==> src/rtl/tdc_pkg.sv <==
// Shared types and default sizing for the phase time-to-digital converter.
package tdc_pkg;

  typedef enum logic [1:0] {
    IDLE  = 2'd0,
    COUNT = 2'd1,
    WAIT  = 2'd2
  } tdc_state_e;

  localparam int CNT_W_DEF    = 16;
  localparam int AVG_LOG2_DEF = 4;

endpackage

==> src/rtl/sync_edge_det.sv <==
// Multi-stage synchronizer for an asynchronous input, followed by one extra
// register so a single-cycle rising-edge strobe can be formed.
module sync_edge_det #(
  parameter int STAGES = 2
) (
  input  logic clk,
  input  logic rst,
  input  logic d,
  output logic rise
);

  // sr[STAGES-1] is the last synchronizer stage, sr[STAGES] the edge-detect delay
  logic [STAGES:0] sr;

  always_ff @(posedge clk or negedge rst) begin
    if (!rst) sr <= '0;
    else      sr <= {sr[STAGES-1:0], d};
  end

  assign rise = sr[STAGES-1] & ~sr[STAGES];

endmodule

==> src/rtl/phase_tdc.sv <==
// Measures clk cycles from each mod rising edge to the next sig_in rising edge,
// with a power-of-two block average and a timeout strobe for missing returns.
//
// state | meaning
// IDLE  | after reset, waiting for the first mod rising edge
// COUNT | interval counter running, waiting for the returned sig_in edge
// WAIT  | measurement taken, further sig_in edges ignored until next mod rise
module phase_tdc
  import tdc_pkg::*;
#(
  parameter int CNT_W    = CNT_W_DEF,
  parameter int AVG_LOG2 = AVG_LOG2_DEF
) (
  input  logic             clk,
  input  logic             rst,
  input  logic             mod,
  input  logic             sig_in,
  output logic [CNT_W-1:0] meas_val,
  output logic             meas_valid,
  output logic [CNT_W-1:0] avg_val,
  output logic             avg_valid,
  output logic             timeout,
  output logic             busy
);

  localparam int                 ACC_W      = CNT_W + AVG_LOG2;
  localparam logic [CNT_W-1:0]   CNT_MAX    = '1;
  localparam logic [AVG_LOG2:0]  TALLY_LAST = (AVG_LOG2 + 1)'((1 << AVG_LOG2) - 1);

  tdc_state_e        state, state_nxt;
  logic              mod_d;
  logic              mod_rise;
  logic              sig_rise;
  logic [CNT_W-1:0]  cnt;
  logic [ACC_W-1:0]  acc;
  logic [ACC_W-1:0]  acc_sum;
  logic [AVG_LOG2:0] tally;
  logic              cnt_clr;
  logic              capture;
  logic              tmo;

  // mod is registered at its source, so a single delay flop is enough
  always_ff @(posedge clk or negedge rst) begin
    if (!rst) mod_d <= 1'b0;
    else      mod_d <= mod;
  end

  assign mod_rise = mod & ~mod_d;

  // Two sync stages plus the edge register cancel the mod_d delay plus the
  // FSM entry cycle, so cnt already equals the true interval on capture.
  sync_edge_det #(
    .STAGES (2)
  ) u_sig_sync (
    .clk  (clk),
    .rst  (rst),
    .d    (sig_in),
    .rise (sig_rise)
  );

  always_ff @(posedge clk or negedge rst) begin
    if (!rst) state <= IDLE;
    else      state <= state_nxt;
  end

  always_comb begin
    state_nxt = state;
    unique case (state)
      IDLE:    if (mod_rise) state_nxt = COUNT;
      COUNT:   if (sig_rise && !mod_rise) state_nxt = WAIT;
      WAIT:    if (mod_rise) state_nxt = COUNT;
      default: state_nxt = IDLE;
    endcase
  end

  always_comb begin
    cnt_clr = 1'b0;
    capture = 1'b0;
    tmo     = 1'b0;
    unique case (state)
      IDLE:  cnt_clr = mod_rise;
      COUNT: begin
        cnt_clr = mod_rise;
        capture = sig_rise;
        tmo     = mod_rise & ~sig_rise;
      end
      WAIT:  cnt_clr = mod_rise;
      default: begin
        cnt_clr = 1'b0;
      end
    endcase
  end

  assign busy = (state == COUNT);

  always_ff @(posedge clk or negedge rst) begin
    if (!rst) begin
      cnt <= '0;
    end else if (cnt_clr) begin
      cnt <= '0;
    end else if (state == COUNT && cnt != CNT_MAX) begin
      cnt <= cnt + CNT_W'(1);
    end
  end

  assign acc_sum = acc + ACC_W'(cnt);

  always_ff @(posedge clk or negedge rst) begin
    if (!rst) begin
      meas_val   <= '0;
      meas_valid <= 1'b0;
      avg_val    <= '0;
      avg_valid  <= 1'b0;
      timeout    <= 1'b0;
      acc        <= '0;
      tally      <= '0;
    end else begin
      meas_valid <= capture;
      timeout    <= tmo;
      avg_valid  <= 1'b0;
      if (capture) begin
        meas_val <= cnt;
        if (tally == TALLY_LAST) begin
          avg_val   <= CNT_W'(acc_sum >> AVG_LOG2);
          avg_valid <= 1'b1;
          acc       <= '0;
          tally     <= '0;
        end else begin
          acc   <= acc_sum;
          tally <= tally + (AVG_LOG2 + 1)'(1);
        end
      end
    end
  end

endmodule

==> config.mk <==
export PLATFORM = asap7
export DESIGN_NAME = phase_tdc
export DESIGN_NICKNAME = d
export VERILOG_FILES = /design/src/rtl/tdc_pkg.sv /design/src/rtl/sync_edge_det.sv /design/src/rtl/phase_tdc.sv
export SDC_FILE = /design/constraint.sdc
export NUM_CORES = 1
export LEC_CHECK = 0
export BUFFER_PORTS_ARGS = -buffer_cell BUFx2_ASAP7_75t_R
export CAP_MARGIN = 10
export CORE_ASPECT_RATIO = 2
export CORE_MARGIN = 2
export CORE_UTILIZATION = 30
export CORNER = TC
export CTS_CLUSTER_SIZE = 16
export DETAILED_ROUTE_END_ITERATION = 6
export PLACE_DENSITY = 0.45
export SLEW_MARGIN = 20
export SYNTH_ARGS = -nofsm -noshare
export SYNTH_HDL_FRONTEND = slang
export SYNTH_SLANG_ARGS = --single-unit
==> constraint.sdc <==
# times in ps, capacitances in fF
create_clock -name clk -period 450 [get_ports clk]
set_clock_uncertainty 15 [all_clocks]
set_input_delay 67.5 -clock clk [delete_from_list [all_inputs] [get_ports clk]]
set_output_delay 67.5 -clock clk [all_outputs]
set_load 2 [all_outputs]
## Yosys cells after proc, flatten, opt, wreduce, memory -nomap -nowiden

Index checks and enable logic that the tools add are counted.
Widths: inputs -> output; s select.

- Memories: 0
- Flip-flop bits (word level): 82
- Logic and storage cells: 47
- Latch bits: 0
- Memory bits (writable): 0
- Bits of input ports: 4
- Output and inout bits: 36
- ROM bits: 0

- Shift-type cells: 0
- Reduce and logical (&&, ||, !) cells: 9
- $add $sub $neg: 3
- Bitwise logic cells: 6
- Multiplexer cells: 12
- $lt $le $gt $ge: 0
- Equal/unequal tests: 6
- $mul: 0
- Div/mod/pow operators: 0

Operator list:

| cell | number |
|---|---|
| $mux 16 | 2 |
| $add 20x16->20 | 1 |
| $mux 20 | 1 |
| $add 16x1->16 const B | 1 |
| $ne 16x16->1 const B | 1 |
| $add 5x1->5 const B | 1 |
| $eq 5x4->1 const B | 1 |
| $mux 1 | 5 |
| $mux 5 | 1 |
| $mux 2 | 2 |
| $ne 2x1->1 const B | 2 |
| $pmux 2 s2 | 1 |
| $reduce_and 2->1 | 2 |
| $and 1x1->1 | 3 |
| $not 1->1 | 3 |
| $reduce_or 3->1 | 1 |
| $eq 2x1->1 const B | 1 |
| $eq 2x2->1 const B | 1 |
| $logic_and 1x1->1 | 2 |
| $logic_not 2->1 | 1 |
| $reduce_bool 2->1 | 1 |
| $reduce_or 2->1 | 1 |
| $logic_not 1->1 | 1 |

## Longest topological paths before layout

Gate-level depths: netlist (run 1).

- Depth after elaboration: 6
- Gate-level depth with buffers: 10
- Gate-level depth less buffers: 9

## Cells and area by module

Synthesis (run 1) repeated with hierarchy kept, for this count alone.

- Cells, all modules: 490
- Area total of the unflattened synthesis: 71.355 um^2

Modules (own cells, without submodules):

| module | area an instance (um^2) | seq. area each (um^2) | cells an instance | times used |
|---|---|---|---|---|
| phase_tdc | 69.897 | 29.947 | 483 | 1 |
| sync_edge_det | 1.458 | 1.137 | 7 | 1 |

## Least setup slack after synthesis (run 1)

Ideal clock, no wire load.

- Path type: register to register
- Start point: register cnt[1]
- End point: register acc[18]
- Clock period less this slack: 390.0 ps
- Setup time: 19.0 ps
- Stages on the path, launching flop included: 10
- Data required time: 416.0 ps
- Setup slack: 60.0 ps
- Buffers on the path: 0
- Data arrival time: 356.0 ps
- Path through: DFFASRHQNx1 INVx1 FAx1 MAJx2 OA211x2 OA31x2 OR3x1 NAND2x1 AND5x1 AO21x1

- Longest elaborated chain between the ends: 2

Ends and longest elaborated chain:

| item | line | RTL |
|---|---|---|
| start, declared | phase_tdc.sv:34 | `logic [CNT_W-1:0] cnt;` |
| start signal, assigned | phase_tdc.sv:102 | `cnt <= cnt + CNT_W'(1);` |
| $add 20x16->20 | phase_tdc.sv:106 | `assign acc_sum = acc + ACC_W'(cnt);` |
| $mux 20 | phase_tdc.sv:123 | `if (tally == TALLY_LAST) begin` |
| end signal, assigned | phase_tdc.sv:129 | `acc <= acc_sum;` |
| end, declared | phase_tdc.sv:35 | `logic [ACC_W-1:0] acc;` |

Every way passes these cells.
A chain may end at the register's enable or synchronous reset.

## Worst setup path in the final report (run 1)

Ends and elaborated chain as after synthesis.

==> results of run 1 <==
[report_power, final]
part	switching [W]	internal, W	total [W]
registers	0.0000533	0.000239	0.000293
clock network	0.0000795	0.0000866	0.000166
logic	0.000159	0.000167	0.000326
total	0.000292	0.000493	0.000785
[worst max-delay path, stage by stage (launching register included)]
cell and delay (ps):
DFFASRHQNx1 77, INVx1 39, FAx1 34, MAJx2 37, OA211x2 36, OA31x2 33, OR3x1 45, NAND2x1 26
AND5x1 44, AO21x1 17
[registers in the layout, summed over array words and instances (netlist names)]
| signal | flops |
|---|---|
| mod_d | 1 |
| avg_val | 16 |
| avg_valid | 1 |
| u_sig_sync.sr | 3 |
| meas_valid | 1 |
| timeout | 1 |
| cnt | 16 |
| acc | 20 |
| meas_val | 16 |
| tally | 5 |
| state | 2 |
[area by class of cell]
| type | instances | share of cell area |
|---|---|---|
| clock inverters | 4 | 0.00372 |
| multi-input cells | 341 | 0.431 |
| well taps | 162 | 0.0549 |
| tie cells | 82 | 0.0416 |
| clock buffers | 11 | 0.0223 |
| repair buffers | 59 | 0.0543 |
| inverters | 61 | 0.0311 |
| flip-flops and latches | 82 | 0.361 |
[cells by family (layout without fill, tap and decap cells)]
logic type / count (synthesis) / in the layout
simple gates: 157 / 157
flops: 82 / 82
fa+ha+maj: 12 / 12
other cells: 1 / 82
buf+inv: 91 / 135
compound gates: 132 / 132
xor+xnor: 40 / 40
[per-layer routing]
layer	part of all wire	vias to the layer above	GRT usage
M4	0.063	19	0.0182
M3	0.57	171	0.114
M1	-	1894	-
M5	0.018	0	0.0152
M6	0	0	0
M2	0.35	2784	0.0910
M7	0	-	0
[timing repair]
action,in CTS,in global routing
hold endpoints to repair,2,0
setup buffers,0,0
hold buffers,2,0
[through the flow]
step           setup slack (ps)  utilization  cells  power (W)
3_3_place_gp               40.3        0.349    785   0.000625
4_1_cts                    29.0        0.359    802   0.000796
6_report                   27.9        0.359    802   0.000785
5_1_grt                    12.1        0.359    802   0.000821
3_5_place_dp               30.8        0.349    785   0.000626
2_1_floorplan              60.0            -    596   0.000563
[worst paths after layout]
kind / depth (start not counted) / endpoint / slack [ps] / from
setup / recovery: 9 / acc[18] / 28 / cnt[1]
hold / removal: 2 / u_sig_sync.sr[0] / 13 / sig_in
setup reg to reg: 9 / acc[18] / 28 / cnt[1]
hold reg to reg: 1 / u_sig_sync.sr[1] / 32 / u_sig_sync.sr[0]
max in group asynchronous: 2 / acc[6] / 346 / rst
min in group asynchronous: 2 / u_sig_sync.sr[1] / 22 / rst
[cell usage after synthesis, drive strengths merged, types with 8 or more instances]
master / number / area [µm²]
AND2: 13 / 1.20
NOR2: 12 / 1.11
XOR2: 12 / 1.92
MAJ: 11 / 1.44
INV: 61 / 2.67
BUF: 30 / 2.30
OAI21: 20 / 2.33
XNOR2: 28 / 4.49
OR2: 22 / 1.92
DFFASRHQN: 82 / 31.1
OR3: 42 / 3.67
AO21: 26 / 2.27
OA21: 51 / 5.21
OAI22: 8 / 1.17
NAND2: 40 / 3.50
==> metrics.yaml, run 1 <==
grt:
  overflow: 0
  grt_max_degree: 83
  grt_pass1_wl_um: 2450
  grt_pass1_vias: 4640
  grt_usage: 0.0495
timing:
  holdWs_ps: 13.5
  rsz0062_at_grt: "false"
  fin_crit_ps: 422
  slew_viol_final: 0
  slew_headroom: 0.456
  finalCritPeriodShare: 0.938
  max_clock_freq_mhz: 2370
  setup_viol: 0
  hold_violations: 0
  tns_ps: 0
  tightest_slew_ps: 174
yosys:
  synth_comb_area_leader: "compound AO/OA/AOI/OAI gates"
  synth_flop_cell: "DFFASRHQNx1"
  ys_warn_count: 1
  async_flop_share: 1.00
  synth-xor-area-share: 0.0876
  synthAdderAreaFrac: 0.0225
  synthCells: 515
  syn_area_per_cell_um2: 0.142
  ys_ff_latch: 82
  synth.distinct_cells: 37
  synth_compound_area_frac: 0.200
  synthSimpleGateAreaFrac: 0.197
  yosysSeqAreaShare: 0.425
  synth_area_um2: 73.2
pwr:
  p_per_area_mw_per_mm2: 9110
  vdd_drop_max_uv: 2730
  leakage_nw: 64.1
die:
  die_w_um: 15.0
  pin_count: 40
  fp-row-count: 81
  chipHeight_um: 26.1
  dieArea_um2: 393
  core_um2: 240
  start_util: 0.305
worst_setup_path:
  crit_fanout: 6
  crit_type: "reg2reg"
  required_ps: 473
  arrival_ps: 445
  cp-end-kind: "flop"
  critPathLaunchType: "flop"
route:
  wl_m2_um: 552
  drtIter0Drc: 92
  wl_m3_um: 895
  m4_length_um: 100
  ant_nets: 0
  drc: 0
  dr.pass1.iters: 3
  wire_per_inst_um: 1.97
  vias: 4868
  via_per_inst: 6.07
  routed_wl_um: 1580
hold_path:
  min_path_type: "in2reg"
placement:
  io_buffers: 39
  globalplace.congestion: 0.541
  placed_area_um2: 83.7
  dp.final_hpwl_um: 1180
final_layout:
  fill_cells: 1193
  multiInputGateArea_um2: 37.1
  drive_gt1_frac: 0.353
  post-route-cell-area_um2: 86.1
  n_antenna_cell: 0
  nets: 641
  final_cell_mix: "82 x DFFASRHQNx1, 82 x TIEHIx1, 60 x INVx1"
  areaGrowthSynthToFinish_pct: 17.6
  regArea_um2: 31.1
clock_network:
  numCtsBuffers: 9
  post_cts_resized: 0
  clockBufferDepth: 2
  clock_sinks: 82
  clockRootBuffer: "BUFx8"
  path_clk_slew_ps: 17
  clkLatencyLatePin_ps: 56
  h-tree-depth: 3
  cts_tree: "done"
outcome:
  status: "complete, no violations"
flow_run:
  maxCapViolations: 0
Note: power is estimated with default switching activity, not from simulation.
==> run 2: changes to the inputs <==
--- a/config.mk
+++ b/config.mk
@@ -5,12 +5,14 @@
 export SDC_FILE = /design/constraint.sdc
 export NUM_CORES = 1
 export LEC_CHECK = 0
+export ABC_AREA = 1
 export BUFFER_PORTS_ARGS = -buffer_cell BUFx2_ASAP7_75t_R
 export CAP_MARGIN = 10
 export CORE_ASPECT_RATIO = 2
 export CORE_MARGIN = 2
 export CORE_UTILIZATION = 30
 export CORNER = TC
+export CTS_BUF_LIST = BUFx2_ASAP7_75t_R BUFx4_ASAP7_75t_R BUFx8_ASAP7_75t_R
 export CTS_CLUSTER_SIZE = 16
 export DETAILED_ROUTE_END_ITERATION = 6
 export PLACE_DENSITY = 0.45
==> metrics.yaml, run 2 <==
yosys:
  synth_compound_area_frac: 0.184
  syn_area_per_cell_um2: 0.138
  synth_area_leaders: "DFFASRHQNx1 40%, NOR2x1 7.2%, NAND2x1 7.1%"
  synthCells: 560
  synth_flop_cell: "DFFASRHQNx1"
  synth.distinct_cells: 34
  ys_warn_count: 1
  synth-xor-area-share: 0.0685
  yosysSeqAreaShare: 0.402
  synth_comb_area_leader: "simple AND/OR/NAND/NOR gates"
  synthAdderAreaFrac: 0.00264
  ys_ff_latch: 82
  synth_most_common_cell: "INVx1"
  synthSimpleGateAreaFrac: 0.260
  async_flop_share: 1.00
  yosysTopAreaCell: "DFFASRHQNx1"
  netlist.area_leader.share: 0.402
  ys_top_cells_by_count: "93 x INVx1, 82 x DFFASRHQNx1, 64 x NOR2x1, 63 x NAND2x1, 38 x AO21x1"
  synth_area_um2: 77.3
worst_setup_path:
  required_ps: 474
  cp_slowest_cell: "DFFASRHQNx1"
  crit_type: "reg2reg"
  crit_path_max_incr_delay_ps: 93
  cp-end-kind: "flop"
  worstPathCellList: "INVx1 -> FAx1 -> INVx1 -> AND3x1 -> OAI21x1 -> OAI21x1 -> XNOR2x2 -> NOR2x1 -> AO21x1"
  cp_top_family: "flip-flops"
  critPathLaunchType: "flop"
  critPathBufInv: 2
  crit_fanout: 5
  r2r_cells: 9
  worstSetupPathDepth: 9
  arrival_ps: 410
timing:
  tns_ps: 0
  fin_crit_ps: 386
  tightest_slew_ps: 234
  hold_violations: 0
  slew_viol_final: 0
  slew_headroom: 0.268
  setup_viol: 0
  max_clock_freq_mhz: 2590
  rsz0062_at_grt: "false"
  finalCritPeriodShare: 0.859
  layout_setup_ws_ps: 63.6
outcome:
  status: "complete, no violations"
clock_network:
  clock_sinks: 82
  cts_tree: "done"
  cts_hold_buffers: 2
  path_clk_slew_ps: 19
  clkLatencyLatePin_ps: 58
  numCtsBuffers: 9
  post_cts_resized: 0
  postCtsSetupBuffers: 0
  clockBufferDepth: 2
  h-tree-depth: 3
  clockRootBuffer: "BUFx8"
final_layout:
  nets: 687
  finalNonFillerCells: 852
  largest_reg_flops: 20
  areaGrowthSynthToFinish_pct: 16.1
  final_common_cell: "INVx1"
  drive_gt1_frac: 0.211
  final_cell_mix: "93 x INVx1, 82 x DFFASRHQNx1, 82 x TIEHIx1"
  top_register: "acc"
  n_antenna_cell: 0
route:
  vias: 4859
  dr.pass1.iters: 4
  drtIter0Drc: 83
  drc: 0
  routed_wl_um: 1690
  wire_per_inst_um: 1.99
  via_per_inst: 5.70
  ant_nets: 0
die:
  core_um2: 253
  pin_count: 40
  dieArea_um2: 410
  chipHeight_um: 26.7
  start_util: 0.306
  die_w_um: 15.3
  fp-row-count: 83
hold_path:
  min_path_type: "in2async"
pwr:
  p_per_area_mw_per_mm2: 6490
  vdd_drop_max_uv: 4010
  switching_power_w: 0.000245
  leakage_nw: 63.6
  swShare: 0.421
  pwr-share-clk: 0.275
  p_seq_frac: 0.373
  combPwrFrac: 0.352
  power.internal_w: 0.000338
grt:
  grt_max_degree: 83
  grt_pass1_vias: 4845
  grt_usage: 0.0530
  grt_pass1_wl_um: 2630
  overflow: 0
placement:
  io_buffers: 39
  globalplace.congestion: 0.549
  dp.final_hpwl_um: 1330
  pre_cts_slack_ps: 60.0
  place_inst: 835
flow_run:
  maxCapViolations: 0
## run 2: power groups by stage
stage | sequential (W) | clock (W) | combinational, W
2_1_floorplan | 0.000207 | 0 | 0.000194
3_3_place_gp | 0.000221 | 0 | 0.000206
3_5_place_dp | 0.000222 | 0 | 0.000207
4_1_cts | 0.000218 | 0.000165 | 0.000208
5_1_grt | 0.000220 | 0.000174 | 0.000217
6_report | 0.000217 | 0.000161 | 0.000205
## run 2: worst register-to-register path, delay by kind of cell (launching register included)
family | cells | stage delay [ps]
DFF | 1 | 93
buffers and inverters | 2 | 83
AOI/OAI and AO/OA | 3 | 61
xor gates and xnor gates | 1 | 45
and+or+nand+nor | 2 | 44
adders and majority gates | 1 | 27
## run 2: cell type report
class	instances	area, µm²
fillers	1295	163
clock buffers	9	1.57
repair buffers	48	3.72
inverters	99	4.43
well taps	166	4.84
clock inverters	6	0.714
flip-flops and latches	82	31.1
tie cells	82	3.59
multi-input cells	360	39.8
## run 2: cell families (layout without fill, tap and decap cells)
family                     Yosys count  after routing
and+or+nand+nor                    197            197
AOI/OAI and AO/OA                  129            129
buffers and inverters              117            162
DFF                                 82             82
xor gates and xnor gates            33             33
adders and majority gates            1              1
other                                1             82
## run 2: path summary, 6_finish.rpt
| kind | from | endpoint | slack, ps |
|---|---|---|---|
| min in group clk | sig_in | u_sig_sync.sr[0] | 12 |
| max in group asynchronous | rst | acc[10] | 330 |
| max reg2reg | cnt[1] | avg_val[6] | 64 |
| min | rst | u_sig_sync.sr[0] | 5 |
| min reg2reg | u_sig_sync.sr[0] | u_sig_sync.sr[1] | 32 |
| max | cnt[1] | avg_val[6] | 64 |
## run 2: per-layer routing
metal | wire length [µm] | track usage | up-vias | part of all wire
M7 | 0 | 0 | - | 0
M6 | 0 | 0 | 0 | 0
M5 | 48 | 0.0177 | 0 | 0.028
M1 | - | - | 1904 | -
M3 | 1020 | 0.130 | 124 | 0.60
M2 | 541 | 0.0887 | 2798 | 0.32
M4 | 85 | 0.0169 | 33 | 0.050
## run 2: per-stage QoR
step                area [µm²]  total power, W  utilization  hold WS, ps
detailed placement        87.3        0.000429        0.345         33.3
floorplan                 80.8        0.000401            -         31.3
CTS                       89.7        0.000591        0.355         7.85
global route              89.7        0.000610        0.355         7.74
global placement          87.3        0.000427        0.345         32.3
finish                    89.7        0.000583        0.355         5.13
==> run 3: changes to the inputs <==
--- a/config.mk
+++ b/config.mk
@@ -19,4 +19,6 @@
 export SLEW_MARGIN = 20
 export SYNTH_ARGS = -nofsm -noshare
 export SYNTH_HDL_FRONTEND = slang
+export SYNTH_HIERARCHICAL = 1
+export SYNTH_MINIMUM_KEEP_SIZE = 0
 export SYNTH_SLANG_ARGS = --single-unit
==> metrics.yaml, run 3 <==
outcome:
  status: "complete, no violations"
timing:
  tns_ps: 0
  setup_viol: 0
  rsz0062_at_grt: "false"
  tightest_slew_ps: 205
  slew_viol_final: 0
  finalCritPeriodShare: 0.843
  max_clock_freq_mhz: 2640
  fin_crit_ps: 379
  layout_setup_ws_ps: 70.6
  slew_headroom: 0.360
  hold_violations: 0
clock_network:
  cts_hold_buffers: 2
  clockRootBuffer: "BUFx8"
  postCtsSetupBuffers: 0
  clock_sinks: 82
  post_cts_resized: 0
  clkLatencyLatePin_ps: 57
  h-tree-depth: 3
  clockBufferDepth: 2
  cts_tree: "done"
  path_clk_slew_ps: 16
  numCtsBuffers: 9
pwr:
  leakage_nw: 60.6
  pwr-share-clk: 0.222
  vdd_drop_max_uv: 2700
  switching_power_w: 0.000300
  combPwrFrac: 0.417
  power.internal_w: 0.000438
  p_per_area_mw_per_mm2: 8400
  swShare: 0.407
  power_w: 0.000738
  p_seq_frac: 0.361
final_layout:
  nets: 668
  top_register: "acc"
  fin_util: 0.357
  fill_cells: 1246
  final_common_cell: "INVx1"
  largest_reg_flops: 20
  drive_gt1_frac: 0.221
  n_antenna_cell: 0
  areaGrowthSynthToFinish_pct: 16.2
  final_cell_mix: "92 x INVx1, 82 x DFFASRHQNx1, 82 x TIEHIx1"
route:
  ant_nets: 0
  drc: 0
  wire_per_inst_um: 1.88
  dr.pass1.iters: 3
  via_per_inst: 5.57
  drtIter0Drc: 57
  vias: 4627
  routed_wl_um: 1560
yosys:
  netlist.area_leader.share: 0.411
  synth_area_leaders: "DFFASRHQNx1 41%, NOR2x1 8.2%, XOR2x2 7.2%"
  synth_comb_area_leader: "simple AND/OR/NAND/NOR gates"
  async_flop_share: 1.00
  syn_area_per_cell_um2: 0.139
  synthSimpleGateAreaFrac: 0.212
  synthAdderAreaFrac: 0.00617
  synth_compound_area_frac: 0.204
  synth.distinct_cells: 32
  ys_ff_latch: 82
  yosysSeqAreaShare: 0.411
  synth_flop_cell: "DFFASRHQNx1"
  synth-xor-area-share: 0.0806
  synth_area_um2: 75.6
  yosysTopAreaCell: "DFFASRHQNx1"
  synthCells: 544
  ys_top_cells_by_count: "92 x INVx1, 82 x DFFASRHQNx1, 71 x NOR2x1, 42 x AOI21x1, 42 x NAND2x1"
  ys_warn_count: 33
  synth_most_common_cell: "INVx1"
grt:
  m4_usage: 0.0154
  gr-usage-m3: 0.115
  grt_max_degree: 83
  grt_usage: 0.0491
  overflow: 0
  grtUsagem2: 0.0888
  grt_pass1_wl_um: 2460
  grt_pass1_vias: 4549
  grt.busiest_layer: "M3"
worst_setup_path:
  required_ps: 473
  arrival_ps: 402
  cp-end-kind: "flop"
  crit_path_max_incr_delay_ps: 72
  worstPathCellList: "NOR2x2 -> AND3x1 -> BUFx3 -> AND2x2 -> INVx1 -> NOR2x1 -> AO21x1"
  cp_top_family: "simple AND/OR/NAND/NOR gates"
  crit_type: "reg2reg"
  critPathLaunchType: "flop"
  cp_slowest_cell: "DFFASRHQNx1"
  crit_fanout: 21
  critPathBufInv: 2
die:
  start_util: 0.307
  pin_count: 40
  die_w_um: 15.2
  chipHeight_um: 26.5
  core_um2: 246
  fp-row-count: 82
  dieArea_um2: 403
placement:
  pre_cts_slack_ps: 65.2
  dp.final_hpwl_um: 1240
  globalplace.congestion: 0.528
  io_buffers: 39
hold_path:
  min_path_type: "in2async"
flow_run:
  maxCapViolations: 0
## run 3: cell count changes after synthesis, moves of 4 or more
cell / delta
NOR2x1: +7
NAND2x1: -21
AOI21x1: +7
AND3x1: -7
AND2x2: -8
NAND3x1: -11
OA21x2: +4
## run 3: area by class of cell
type	instances	area, µm²	area share
clock buffers	12	2.00	0.0227
clock inverters	2	0.160	0.00183
inverters	98	4.37	0.0498
repair buffers	49	3.81	0.0433
multi-input cells	341	38.1	0.433
tie cells	82	3.59	0.0408
flip-flops and latches	82	31.1	0.354
well taps	164	4.78	0.0544
## run 3: power groups by stage
stage / clock network (W) / logic [W] / registers (W)
CTS: 0.000169 / 0.000312 / 0.000267
detailed placement: 0 / 0.000311 / 0.000271
floorplan: 0 / 0.000278 / 0.000257
global placement: 0 / 0.000310 / 0.000271
finish: 0.000164 / 0.000308 / 0.000266
global route: 0.000176 / 0.000325 / 0.000271
## run 3: path summary, 6_finish.rpt
kind	start	slack, ps	cells past startpoint	endpoint
worst max-delay path	u_sig_sync/sr[1]	71	7	avg_val[3]
worst min-delay path	rst	14	2	avg_val[11]
worst max register to register	u_sig_sync/sr[1]	71	7	avg_val[3]
worst min register to register	u_sig_sync/sr[0]	33	1	u_sig_sync/sr[1]
max in group asynchronous	rst	337	2	meas_valid
min in group clk	sig_in	15	2	u_sig_sync/sr[0]
## run 3: layer usage
layer	routed length, µm	part of all wire
M2	539	0.35
M3	908	0.58
M4	75	0.048
M5	35	0.022
M6	0	0
M7	0	0
## run 3: through the flow
stage	std cells	hold WS, ps	cell area (µm²)
after floorplan	624	31.3	79.1
after global placement	814	34.3	85.6
after detailed placement	814	34.5	85.6
after CTS	830	12.1	87.9
after global routing	830	10.6	87.9
final	830	14.3	87.9
## run 3: cell families (layout without fill, tap and decap cells)
group	count (synthesis)	after routing
xor gates and xnor gates	38	38
other	2	82
DFF	82	82
AOI/OAI and AO/OA	141	141
adders and majority gates	3	3
and+or+nand+nor	159	159
buffers and inverters	119	161
